==> config.mk <==
export PLATFORM = ihp-sg13g2
export DESIGN_NAME = uart_rx
export DESIGN_NICKNAME = d
export VERILOG_FILES = /design/src/rtl/uart_pkg.sv /design/src/rtl/uart_bit_timer.sv /design/src/rtl/uart_rx.sv
export SDC_FILE = /design/constraint.sdc
export NUM_CORES = 1
export LEC_CHECK = 0
export ABC_AREA = 0
export BUFFER_PORTS_ARGS = -buffer_cell sg13g2_buf_2
export CORE_MARGIN = 25
export CORE_UTILIZATION = 35
export CTS_BUF_LIST = sg13g2_buf_16
export CTS_CLUSTER_DIAMETER = 200
export DETAILED_ROUTE_END_ITERATION = 16
export SKIP_CTS_REPAIR_TIMING = 1
export SLEW_MARGIN = 15
export SYNTH_ARGS = -nofsm -noshare
export SYNTH_HDL_FRONTEND = slang
export SYNTH_SLANG_ARGS = --single-unit
==> constraint.sdc <==
create_clock -name clock_i -period 1.6 [get_ports clock_i]
set_input_delay 0.08 -clock clock_i [delete_from_list [all_inputs] [get_ports clock_i]]
set_output_delay 0.08 -clock clock_i [all_outputs]
set_load 0.005 [all_outputs]
==> src/rtl/uart_pkg.sv <==
// Shared UART definitions: receiver state encoding, default frame width and
// the parity helper used by both uart_tx and uart_rx.
package uart_pkg;

  localparam int unsigned UART_DATA_BITS = 8;
  localparam int unsigned DIV_W          = 16;
  localparam int unsigned PAR_W          = 16;

  typedef enum logic [2:0] {
    RX_IDLE,
    RX_START,
    RX_DATA,
    RX_PARITY,
    RX_STOP1,
    RX_STOP2
  } rx_state_e;

  // Parity bit a transmitter appends; callers zero-extend, which leaves the XOR unchanged.
  function automatic logic parity_bit(input logic [PAR_W-1:0] data, input logic even);
    return even ? (^data) : ~(^data);
  endfunction

endpackage

==> src/rtl/uart_bit_timer.sv <==
// Loadable down-counter for UART bit timing; o_expire_c fires when the count
// reaches zero and the counter then reloads itself with i_reload_val.
module uart_bit_timer
  import uart_pkg::*;
(
  input  logic             i_clk,
  input  logic             i_rst_n,
  input  logic             i_run,
  input  logic             i_load,
  input  logic [DIV_W-1:0] i_load_val,
  input  logic [DIV_W-1:0] i_reload_val,
  output logic             o_expire_c
);

  logic [DIV_W-1:0] r_count;

  assign o_expire_c = i_run && !i_load && (r_count == '0);

  always_ff @(posedge i_clk or negedge i_rst_n) begin
    if (!i_rst_n) begin
      r_count <= '0;
    end else if (i_load) begin
      r_count <= i_load_val;
    end else if (o_expire_c) begin
      r_count <= i_reload_val;
    end else if (i_run) begin
      r_count <= r_count - DIV_W'(1);
    end
  end

endmodule

==> src/rtl/uart_rx.sv <==
// UART receiver: synchronises serial_i, times each bit from the start edge and
// delivers bytes with parity/framing flags. Optional: UART_RX_MAJORITY_VOTE_EN.
module uart_rx
  import uart_pkg::*;
#(
  parameter int unsigned DATA_BITS   = UART_DATA_BITS,
  parameter int unsigned SYNC_STAGES = 2
) (
  input  logic                 clock_i,
  input  logic                 reset_i,
  input  logic                 two_stop_bits_i,
  input  logic                 parity_bit_i,
  input  logic                 parity_even_i,
  input  logic [DIV_W-1:0]     clock_divider_i,
  input  logic                 serial_i,
  output logic [DATA_BITS-1:0] data_o,
  output logic                 valid_o,
  output logic                 parity_error_o,
  output logic                 frame_error_o,
  output logic                 busy_o
);

  localparam int unsigned IDX_W = (DATA_BITS > 1) ? $clog2(DATA_BITS) : 1;

  logic [SYNC_STAGES-1:0] r_sync;
  logic [SYNC_STAGES-1:0] r_fill;
  logic                   r_prev_hi;
  logic                   w_rx_s;
  logic                   w_edge;

  rx_state_e              r_state;
  rx_state_e              w_state_nxt;
  logic [DATA_BITS-1:0]   r_shift;
  logic [DATA_BITS-1:0]   w_shift_nxt;
  logic [IDX_W-1:0]       r_bit_idx;
  logic [IDX_W-1:0]       w_idx_nxt;
  logic                   r_perr_pend;
  logic                   w_perr_nxt;
  logic                   r_ferr_pend;
  logic                   w_ferr_nxt;
  logic                   w_done;
  logic                   w_arm;
  logic [DIV_W-1:0]       w_load_val;

  logic [DIV_W-1:0]       r_div;
  logic                   r_two_stop;
  logic                   r_par_en;
  logic                   r_par_even;
  logic [DIV_W-1:0]       w_div_in;
  logic [DIV_W-1:0]       w_half;

  logic                   w_expire;
  logic                   w_tick;
  logic                   w_sample;

  logic [DATA_BITS-1:0]   r_data;
  logic                   r_valid;
  logic                   r_perr;
  logic                   r_ferr;
  logic                   r_busy;

  // Reset values of the synchroniser are not line samples; r_fill marks when rx_s is real.
  assign w_rx_s = r_sync[SYNC_STAGES-1];
  assign w_edge = r_prev_hi && !w_rx_s;

  always_ff @(posedge clock_i or negedge reset_i) begin
    if (!reset_i) begin
      r_sync    <= '1;
      r_fill    <= '0;
      r_prev_hi <= 1'b0;
    end else begin
      r_sync    <= SYNC_STAGES'({r_sync, serial_i});
      r_fill    <= SYNC_STAGES'({r_fill, 1'b1});
      r_prev_hi <= r_fill[SYNC_STAGES-1] && w_rx_s;
    end
  end

  assign w_div_in = (clock_divider_i == '0) ? DIV_W'(1) : clock_divider_i;
  assign w_half   = w_div_in >> 1;

  uart_bit_timer u_timer (
    .i_clk        (clock_i),
    .i_rst_n      (reset_i),
    .i_run        (r_state != RX_IDLE),
    .i_load       (w_arm),
    .i_load_val   (w_load_val),
    .i_reload_val (r_div - DIV_W'(1)),
    .o_expire_c   (w_expire)
  );

`ifdef UART_RX_MAJORITY_VOTE_EN
  // Vote needs the sample one clock past nominal, so the decision lands a cycle late.
  logic r_rx_d1;
  logic r_rx_d2;
  logic r_exp_d;
  logic w_vote_en;

  always_ff @(posedge clock_i or negedge reset_i) begin
    if (!reset_i) begin
      r_rx_d1 <= 1'b1;
      r_rx_d2 <= 1'b1;
      r_exp_d <= 1'b0;
    end else begin
      r_rx_d1 <= w_rx_s;
      r_rx_d2 <= r_rx_d1;
      r_exp_d <= w_expire;
    end
  end

  assign w_vote_en = (r_div >= DIV_W'(4));
  assign w_tick    = w_vote_en ? r_exp_d : w_expire;
  assign w_sample  = w_vote_en ? ((w_rx_s & r_rx_d1) | (w_rx_s & r_rx_d2) | (r_rx_d1 & r_rx_d2))
                               : w_rx_s;
`else
  assign w_tick   = w_expire;
  assign w_sample = w_rx_s;
`endif

  always_ff @(posedge clock_i or negedge reset_i) begin
    if (!reset_i) begin
      r_state     <= RX_IDLE;
      r_shift     <= '0;
      r_bit_idx   <= '0;
      r_perr_pend <= 1'b0;
      r_ferr_pend <= 1'b0;
    end else begin
      r_state     <= w_state_nxt;
      r_shift     <= w_shift_nxt;
      r_bit_idx   <= w_idx_nxt;
      r_perr_pend <= w_perr_nxt;
      r_ferr_pend <= w_ferr_nxt;
    end
  end

  // With a divider of 1 the detecting sample is the start-bit sample itself.
  always_comb begin
    w_state_nxt = r_state;
    w_shift_nxt = r_shift;
    w_idx_nxt   = r_bit_idx;
    w_perr_nxt  = r_perr_pend;
    w_ferr_nxt  = r_ferr_pend;
    w_done      = 1'b0;
    w_arm       = 1'b0;
    w_load_val  = '0;
    case (r_state)
      RX_IDLE: begin
        if (w_edge) begin
          w_arm       = 1'b1;
          w_shift_nxt = '0;
          w_idx_nxt   = '0;
          w_perr_nxt  = 1'b0;
          w_ferr_nxt  = 1'b0;
          if (w_half == '0) begin
            w_state_nxt = RX_DATA;
            w_load_val  = w_div_in - DIV_W'(1);
          end else begin
            w_state_nxt = RX_START;
            w_load_val  = w_half - DIV_W'(1);
          end
        end
      end
      RX_START: begin
        if (w_tick) begin
          w_state_nxt = w_sample ? RX_IDLE : RX_DATA;
        end
      end
      RX_DATA: begin
        if (w_tick) begin
          w_shift_nxt[r_bit_idx] = w_sample;
          w_idx_nxt              = r_bit_idx + IDX_W'(1);
          if (r_bit_idx == IDX_W'(DATA_BITS - 1)) begin
            w_state_nxt = r_par_en ? RX_PARITY : RX_STOP1;
          end
        end
      end
      RX_PARITY: begin
        if (w_tick) begin
          w_perr_nxt  = (w_sample != parity_bit(PAR_W'(r_shift), r_par_even));
          w_state_nxt = RX_STOP1;
        end
      end
      RX_STOP1: begin
        if (w_tick) begin
          w_ferr_nxt = r_ferr_pend | !w_sample;
          if (r_two_stop) begin
            w_state_nxt = RX_STOP2;
          end else begin
            w_done      = 1'b1;
            w_state_nxt = RX_IDLE;
          end
        end
      end
      RX_STOP2: begin
        if (w_tick) begin
          w_ferr_nxt  = r_ferr_pend | !w_sample;
          w_done      = 1'b1;
          w_state_nxt = RX_IDLE;
        end
      end
      default: w_state_nxt = RX_IDLE;
    endcase
  end

  // Frame format and divider are frozen for the whole frame at start detection.
  always_ff @(posedge clock_i or negedge reset_i) begin
    if (!reset_i) begin
      r_div      <= DIV_W'(1);
      r_two_stop <= 1'b0;
      r_par_en   <= 1'b0;
      r_par_even <= 1'b0;
    end else if (w_arm) begin
      r_div      <= w_div_in;
      r_two_stop <= two_stop_bits_i;
      r_par_en   <= parity_bit_i;
      r_par_even <= parity_even_i;
    end
  end

  always_ff @(posedge clock_i or negedge reset_i) begin
    if (!reset_i) begin
      r_data  <= '0;
      r_valid <= 1'b0;
      r_perr  <= 1'b0;
      r_ferr  <= 1'b0;
      r_busy  <= 1'b0;
    end else begin
      r_valid <= w_done;
      r_busy  <= (w_state_nxt != RX_IDLE);
      if (w_done) begin
        r_data <= r_shift;
        r_perr <= r_perr_pend;
        r_ferr <= w_ferr_nxt;
      end
    end
  end

  assign data_o         = r_data;
  assign valid_o        = r_valid;
  assign parity_error_o = r_perr;
  assign frame_error_o  = r_ferr;
  assign busy_o         = r_busy;

endmodule

==> reports/metrics.cfg, run 1 <==
[critical_path]
worstPathRequired_ns=1.68
r2r_start=u_timer.r_count[2]
crit_path_start=u_timer.r_count[2]
critPathKind=reg -> reg
start_kind=flop
crit_chain=nor4_2 > buf_1 > and3_1 > o21ai_1 > or4_1 > xor2_1 > a221oi_1
endpoint_kind=flop
max_stage_delay_ns=0.26
critPathTopFamily=simple AND/OR/NAND/NOR gates
critPathArrivalTime_ns=1.57
cp_slowest_cell=or4_1
cp_max_fo=6
crit_buf_inv=1

[job]
max_cap_violations=0

[logic_synthesis]
synth_largest_area_cell=dfrbpq_1
synth_common_cells=68 x dfrbpq_1, 55 x o21ai_1, 34 x nor2_1
syn_area_um2=7150
syn_inst=427
yosys_warnings=1
yosys-top-cells-area=dfrbpq_1 47%, mux2_1 7.9%, o21ai_1 7.0%
yosysSeqAreaShare_pct=46.6
synthDistinctLibCells=34
synthFlopType=dfrbpq_1
ys_ff_latch=68
synth.avg_cell_area_um2=16.7
yosysMostFrequentCell=dfrbpq_1
synth_top_area_share_pct=46.6
synth_nets=449

[sta]
finalSetupViolations=0
max_slew.worst_pin.slew_ns=0.237
finalCritPeriodShare_pct=93.7
fin_skew_ns=0.0223
slew_headroom_pct=90.5
drv_fanout=1
finalSetupTns_ns=0
hold_viol=0
min_period_ns=1.50
fin_ws_ns=0.101
max_freq_mhz=667
slew_violations=0

[finish]
design_area_um2=8360
seq_area_um2=3330
fill_cells=1195
drive_gt1_share_pct=12.5
fin_util_pct=42.1
diodes=0
multi_input_area_um2=3410
finalNetCount=523
syn_to_final_growth_pct=17.0

[floorplanning]
io_pins=34
die_w_um=193
dieArea_um2=37200
start_util_pct=36.0
die_h_um=193
rows=37
tap_cells=0
core_area_um2=19900

[drt]
route.metal4.wl_um=392
drt_iter0_drc=152
drt-pass1-iter-count=4
wl_um=13500
drtAntennaViolNets=0
wl_per_cell_um=26.5
post_drt_via_cell_ratio=6.51
route.detailed.drc=0
vias=3328
drt-metal2-wl_um=7320
wl_metal3_um=5820

[hold_path]
holdCritStartpoint=parity_even_i
hold_class=in -> reg

[pwr]
p_leak_nw=770
total_power_mw=4.77
max-vdd-ir-drop_mv=6.13
pwr_density_cell_nw_per_um2=571

[grt]
grt_pass1_vias=3313
grt_max_degree=17
gr-usage-all-layers_pct=5.16
antenna_found_initial=0
grt_pass1_wl_um=22000
grt_overflow_total=0

[clocking]
htreeDepth=4
cts_root_buf=buf_16
tritoncts=built
cts.sinks=68
insertion_delay_ns=0.22
numCtsBuffers=17
clk_path_buf_depth=2
cts.reportedPaths.clkPinSlew_ns=0.02

[placed_design]
placed_area_um2=7490
dpl.hpwl_um=10600
globalplace.congestion=0.493
dp_slack_ns=0.0405
port_buffers=33

[outcome]
status=finished, violations left
violations=fanout limit

==> power by group <==
| group | internal (mW) | switching, mW |
|---|---|---|
| registers | 2.36 | 0.0560 |
| logic | 0.0822 | 0.104 |
| clock network | 1.55 | 0.620 |
| total | 3.99 | 0.780 |
==> path summary, 6_finish.rpt <==
kind / endpoint / slack [ns] / depth (start not counted)
max: u_timer.r_count[11] / 0.10 / 7
min: r_par_even / 0.05 / 2
max reg2reg: u_timer.r_count[11] / 0.10 / 7
min reg2reg: r_sync[1] / 0.19 / 0
max in group asynchronous: r_state[0] / 0.96 / 3
min in group asynchronous: r_div[14] / 0.10 / 1
==> area by class of cell <==
| class | instances | area share [%] |
|---|---|---|
| sequential | 68 | 39.9 |
| timing repair buffer | 87 | 8.51 |
| multi-input combinational | 315 | 40.8 |
| tie | 1 | 0.0868 |
| clock inverter | 12 | 0.781 |
| clock buffer | 17 | 9.23 |
| inverter | 11 | 0.716 |
==> per-layer routing <==
layer	vias up	global-route usage [%]	part of all wire [%]
Metal4	0	0.109	2.9
Metal3	87	7.88	43
Metal5	-	0	0
Metal2	1518	13.3	54
Metal1	1723	-	-
==> layout by cell type (no fill, tap or decap), types with 3 or more instances in the layout <==
cell	Yosys	final
buf_2	7	39
dfrbpq_1	68	68
a22oi_1	3	3
nor2b_1	8	8
xor2_1	4	4
and3_1	3	3
nor2_1	34	34
nor4_2	4	4
nor4_1	4	4
o21ai_1	55	55
mux2_1	31	31
xnor2_1	18	18
buf_16	0	17
nand3_1	10	10
nand2b_1	10	10
a221oi_1	6	6
inv_1	11	23
and2_1	7	7
a21oi_1	25	25
nand2_1	25	25
nor3_1	18	18
nand4_1	6	6
buf_1	15	47
or2_1	9	9
or3_1	6	6
a21o_1	13	13
or4_1	6	6
nand3b_1	4	4
==> through the flow <==
step,cells,hold WS (ns)
after global placement,479,0.186
after floorplan,427,0.131
after detailed placement,479,0.184
final,511,0.0495
after CTS,508,-0.0366
after global routing,511,0.0129
==> sequential cells by signal, indices dropped and copies added (netlist names), 2 cells and up <==
signal	flops
r_sync	2
r_state	3
r_shift	8
u_timer.r_count	16
r_fill	2
data_o	8
r_bit_idx	3
r_div	16
==> kinds of logic (layout without fill, tap and decap cells) <==
logic type | after synthesis | after routing | synth area share (%)
AND/OR/NAND/NOR | 159 | 159 | 21.1
buffers and inverters | 43 | 127 | 5.53
other | 1 | 1 | 0.102
flip-flops | 68 | 68 | 46.6
AO/OA/AOI/OAI | 103 | 103 | 14.3
multiplexers | 31 | 31 | 7.87
XOR/XNOR | 22 | 22 | 4.47
Note: power is estimated with default switching activity, not from simulation.
==> run 2, diff against run 1 <==
--- a/config.mk
+++ b/config.mk
@@ -10,3 +10,3 @@
 export CORE_MARGIN = 25
-export CORE_UTILIZATION = 35
+export CORE_UTILIZATION = 45
 export CTS_BUF_LIST = sg13g2_buf_16
==> constraint.sdc (replaced) <==
create_clock -name clock_i -period 1.6 [get_ports clock_i]
set_input_delay 0.24 -clock clock_i [delete_from_list [all_inputs] [get_ports clock_i]]
set_output_delay 0.24 -clock clock_i [all_outputs]
set_load 0.005 [all_outputs]
==> run 2 against run 1 <==
Net effect: clock power barely moved; via count down 0.81%; critical path depth did not move; worst setup slack better by 0.020 ns; flip-flop and latch count unchanged; core utilization up 13 points; largest power group unchanged; total power about the same; wire length is 2.8% higher; sequential power barely moved; highest routed layer unchanged; count of clock-buffer cells in the layout did not move; the run still ends with fanout limit unresolved; register-to-register slack gained 0.02 ns.
==> reports/metrics.cfg, run 2 (synthesis gave the netlist of run 1 again) <==
[outcome]
status=finished, violations left
violations=fanout limit

[sta]
rsz0062_at_grt=false
max_freq_mhz=676
hold_viol=0
drv_fanout=1
slew_headroom_pct=89.9
finalCritPeriodShare_pct=92.4
fin_skew_ns=0.00433
slew_violations=0
finalSetupTns_ns=0
finalSetupViolations=0
min_period_ns=1.48
hold_ws_ns=0.137
max_slew.worst_pin.slew_ns=0.253

[floorplanning]
io_pins=34
core_area_um2=15200
start_util_pct=47.2
die_h_um=176
tap_cells=0
dieArea_um2=31000
rows=32
die_w_um=176

[critical_path]
reg2reg_slack_ns=0.12
critPathTopFamily=simple AND/OR/NAND/NOR gates
crit_buf_inv=1
start_kind=flop
endpoint_kind=flop
critPathArrivalTime_ns=1.57
max_stage_delay_ns=0.25
critPathKind=reg -> reg
worstPathRequired_ns=1.69
cp_max_fo=6
crit_chain=nor4_2 > and3_1 > o21ai_1 > buf_1 > nor3_1 > mux2_1 > a21o_1
cp_slowest_cell=nor4_2

[finish]
diodes=0
final_cell_mix=68 x dfrbpq_1, 57 x buf_1, 55 x o21ai_1
instances_no_fill=519
syn_to_final_growth_pct=17.7
design_area_um2=8410
finalNetCount=531
top_regs=r_div (16), u_timer.r_count (16)
drive_gt1_share_pct=12.1
fill_cells=849
final_common_cell=dfrbpq_1
fin_util_pct=55.5

[placed_design]
globalplace.congestion=0.486
dpl.hpwl_um=10600
placed_area_um2=7580
place_inst=490
port_buffers=33

[clocking]
htreeDepth=4
cts_root_buf=buf_16
cts.reportedPaths.clkPinSlew_ns=0.02
tritoncts=built
insertion_delay_ns=0.21
clk_path_buf_depth=2
cts.sinks=68
numCtsBuffers=17

[pwr]
netSwitchingPower_mw=0.783
pwr_density_cell_nw_per_um2=568
pwr-share-clk_pct=45.5
sequentialPowerShare_pct=50.5
cell_internal_pwr_mw=3.99
switching_share_pct=16.4
max-vdd-ir-drop_mv=14.7
p_leak_nw=470
combPwrFrac_pct=4.0

[grt]
antenna_found_initial=0
grt_max_degree=17
grt_pass1_vias=3481
grt_pass1_wl_um=22000
grt_overflow_total=0
gr-usage-all-layers_pct=6.26

[job]
max_cap_violations=0

[drt]
post_drt_via_cell_ratio=6.36
wl_per_cell_um=26.8
drt-pass1-iter-count=4
vias=3301
drtAntennaViolNets=0
route.detailed.drc=0
wl_um=13900
drt_iter0_drc=138

[hold_path]
hold_class=in -> reg

## run 2: changes by cell type in the layout (fill, tap and decap cells not counted), sizes merged
cell and delta:
buf +9, dlygate4sd3 -1
## run 2: worst paths after layout
path	start	endpoint	depth (start not counted)
max	u_timer.r_count[2]	u_timer.r_count[15]	7
min	serial_i	r_sync[0]	2
max reg2reg	u_timer.r_count[2]	u_timer.r_count[15]	7
min reg2reg	r_sync[0]	r_sync[1]	0
max in group asynchronous	reset_i	r_div[2]	3
min in group asynchronous	reset_i	r_div[14]	1
## run 2: area by class of cell
type / instances / area (um^2) / area share [%]
clock buffer: 17 / 771 / 9.17
timing repair buffer: 95 / 764 / 9.08
sequential: 68 / 3330 / 39.6
tie: 1 / 7.26 / 0.0863
inverter: 11 / 59.9 / 0.712
clock inverter: 12 / 65.3 / 0.777
multi-input combinational: 315 / 3410 / 40.6
## run 2: per-stage QoR
stage | power, mW | setup slack (ns)
2_1_floorplan | 2.54 | 0.228
3_3_place_gp | 2.61 | 0.122
3_5_place_dp | 2.62 | 0.102
4_1_cts | 4.80 | 0.110
5_1_grt | 4.91 | 0.00312
6_report | 4.77 | 0.121
## run 2: worst register-to-register path, delay by kind of cell (launching register included)
family / cells / stage delay, ns
and+or+nand+nor: 3 / 0.61
buffers and inverters: 1 / 0.14
AOI/OAI and AO/OA: 2 / 0.19
muxes: 1 / 0.20
DFF: 1 / 0.21
## run 2: metal layers
metal / vias up / wire, um / global-route usage (%)
Metal1: 1724 / - / -
Metal2: 1502 / 7070 / 15.0
Metal3: 75 / 6440 / 10.5
Metal4: 0 / 401 / 0
Metal5: - / 0 / 0
## run 2: power by group through the flow
| stage | clock network (mW) | registers (mW) | logic [mW] |
|---|---|---|---|
| global route | 2.27 | 2.42 | 0.214 |
| finish | 2.17 | 2.41 | 0.189 |
| CTS | 2.20 | 2.41 | 0.188 |
| detailed placement | 0 | 2.43 | 0.189 |
| floorplan | 0 | 2.40 | 0.136 |
| global placement | 0 | 2.43 | 0.184 |
==> run 3, diff against run 2 <==
- clock period: 1.6 -> 1.91 ns (I/O delays scaled with it)
==> run 3 against run 2 <==
Net effect: the run still ends with fanout limit unresolved; die area unchanged; count of clock-buffer cells in the layout unchanged; combinational power shrank 19%; via count down 3.7%; design area decreased by 2.1%; worst hold slack improved by 0.043 ns; critical path depth grew 1; first-iteration DRC count increased by 52%; global-route usage fell by 0.15 points; clock power fell by 17%; wire length fell by 3.5%; non-clock buffer count fell by 24; critical endpoint is now u_timer.r_count[11]; largest cell class unchanged; highest routed layer unchanged.
==> reports/metrics.cfg, run 3 (synthesis gave the netlist of run 1 again) <==
[placed_design]
port_buffers=33
globalplace.congestion=0.480
dpl.hpwl_um=10200

[sta]
rsz0062_at_grt=false
slew_violations=0
max_slew.worst_pin.slew_ns=0.432
hold_viol=0
fin_skew_ns=0.00890
hold_ws_ns=0.179
slew_headroom_pct=82.8
drv_fanout=1
finalSetupViolations=0
finalCritPeriodShare_pct=84.1
min_period_ns=1.61
finalSetupTns_ns=0
max_freq_mhz=622

[clocking]
insertion_delay_ns=0.21
cts.sinks=68
cts_root_buf=buf_16
clk_path_buf_depth=2
cts.reportedPaths.clkPinSlew_ns=0.02
numCtsBuffers=17
tritoncts=built
htreeDepth=4

[grt]
grt_pass1_wl_um=21500
grt_max_degree=17
grt_overflow_total=0
gr-usage-all-layers_pct=6.12
antenna_found_initial=0
grt_pass1_vias=3306

[critical_path]
cpMostUsedCell=buf_1
r2r_start=u_timer.r_count[2]
crit_chain=nor4_2 > buf_1 > nand4_1 > buf_1 > nor2_2 > a21o_2 > xor2_1 > a221oi_1
worstPathRequired_ns=1.97
max_stage_delay_ns=0.22
critPathKind=reg -> reg
crit_path_start=u_timer.r_count[2]
reg2reg_depth=8
critPathCapture=u_timer.r_count[11]
r2r-end=u_timer.r_count[11]
cp_max_fo=8
reg2reg_slack_ns=0.30
endpoint_kind=flop
start_kind=flop
cp_slowest_cell=dfrbpq_1
critPathArrivalTime_ns=1.67

[drt]
vias=3180
drt_iter0_drc=210
route.detailed.drc=0
drt-pass1-iter-count=4
wl_um=13400
post_drt_via_cell_ratio=6.42
wl_per_cell_um=27.1
drtAntennaViolNets=0

[pwr]
pwr-share-clk_pct=45.5
netSwitchingPower_mw=0.645
p_leak_nw=481
pwr_density_cell_nw_per_um2=484
max-vdd-ir-drop_mv=6.60
switching_share_pct=16.2
cell_internal_pwr_mw=3.34
sequentialPowerShare_pct=50.7
combPwrFrac_pct=3.8

[floorplanning]
core_area_um2=15200
start_util_pct=47.2
io_pins=34
tap_cells=0
die_h_um=176
die_w_um=176
dieArea_um2=31000
rows=32

[finish]
top_regs=r_div (16), u_timer.r_count (16)
diodes=0
final_common_cell=dfrbpq_1
finalNetCount=507
syn_to_final_growth_pct=15.2
drive_gt1_share_pct=12.3
final_cell_mix=68 x dfrbpq_1, 55 x o21ai_1, 35 x buf_2, 35 x buf_1, 34 x nor2_1

[hold_path]
hold_class=in -> reg
holdCritStartpoint=serial_i

[job]
max_cap_violations=0

[outcome]
violations=fanout limit
status=finished, violations left

[run 3: cell type report]
type | instances | area, um^2
fillers | 843 | 6920
clock buffers | 17 | 771
repair buffers | 71 | 586
inverters | 11 | 59.9
multi-input cells | 315 | 3410
flip-flops and latches | 68 | 3330
clock inverters | 12 | 65.3
tie cells | 1 | 7.26
[run 3: power groups by stage]
stage	registers [mW]	logic [mW]	clock network (mW)
floorplan	2.01	0.114	0
global placement	2.03	0.148	0
detailed placement	2.03	0.152	0
CTS	2.02	0.152	1.84
global route	2.03	0.174	1.90
finish	2.02	0.153	1.81
[run 3: worst min-delay path by stage]
stage                 to  slack (ns)  cells past startpoint
3_5_place_dp   r_sync[1]        0.19                      0
3_3_place_gp   r_fill[1]        0.18                      0
4_1_cts        r_sync[0]        0.18                      2
6_report       r_sync[0]        0.18                      2
5_1_grt        r_sync[0]        0.16                      2
2_1_floorplan  r_fill[1]        0.18                      0
[run 3: per-layer routing]
layer   GRT usage, %  vias to the layer above  wire (um)
Metal5             0                        -          0
Metal4             0                        0        438
Metal3          10.1                       65       6220
Metal2          14.9                     1439       6750
Metal1             -                     1676          -
[run 3: stage by stage]
stage          util (%)  total power [mW]  area (um^2)  instances  setup WS [ns]
5_1_grt            54.3              4.10         8230        495          0.192
6_report           54.3              3.99         8230        495          0.303
4_1_cts            54.3              4.01         8230        495          0.304
2_1_floorplan         -              2.13         7150        427          0.538
3_3_place_gp       48.8              2.18         7400        466          0.269
3_5_place_dp       48.8              2.19         7400        466          0.216
[run 3: worst max-delay path, delay by kind of cell, from the launching register on]
family                 cells  cell delay, ns
flip-flops                 1            0.22
AO/OA/AOI/OAI              2            0.32
buffers and inverters      2            0.35
XOR/XNOR                   1            0.06
AND/OR/NAND/NOR            3            0.50
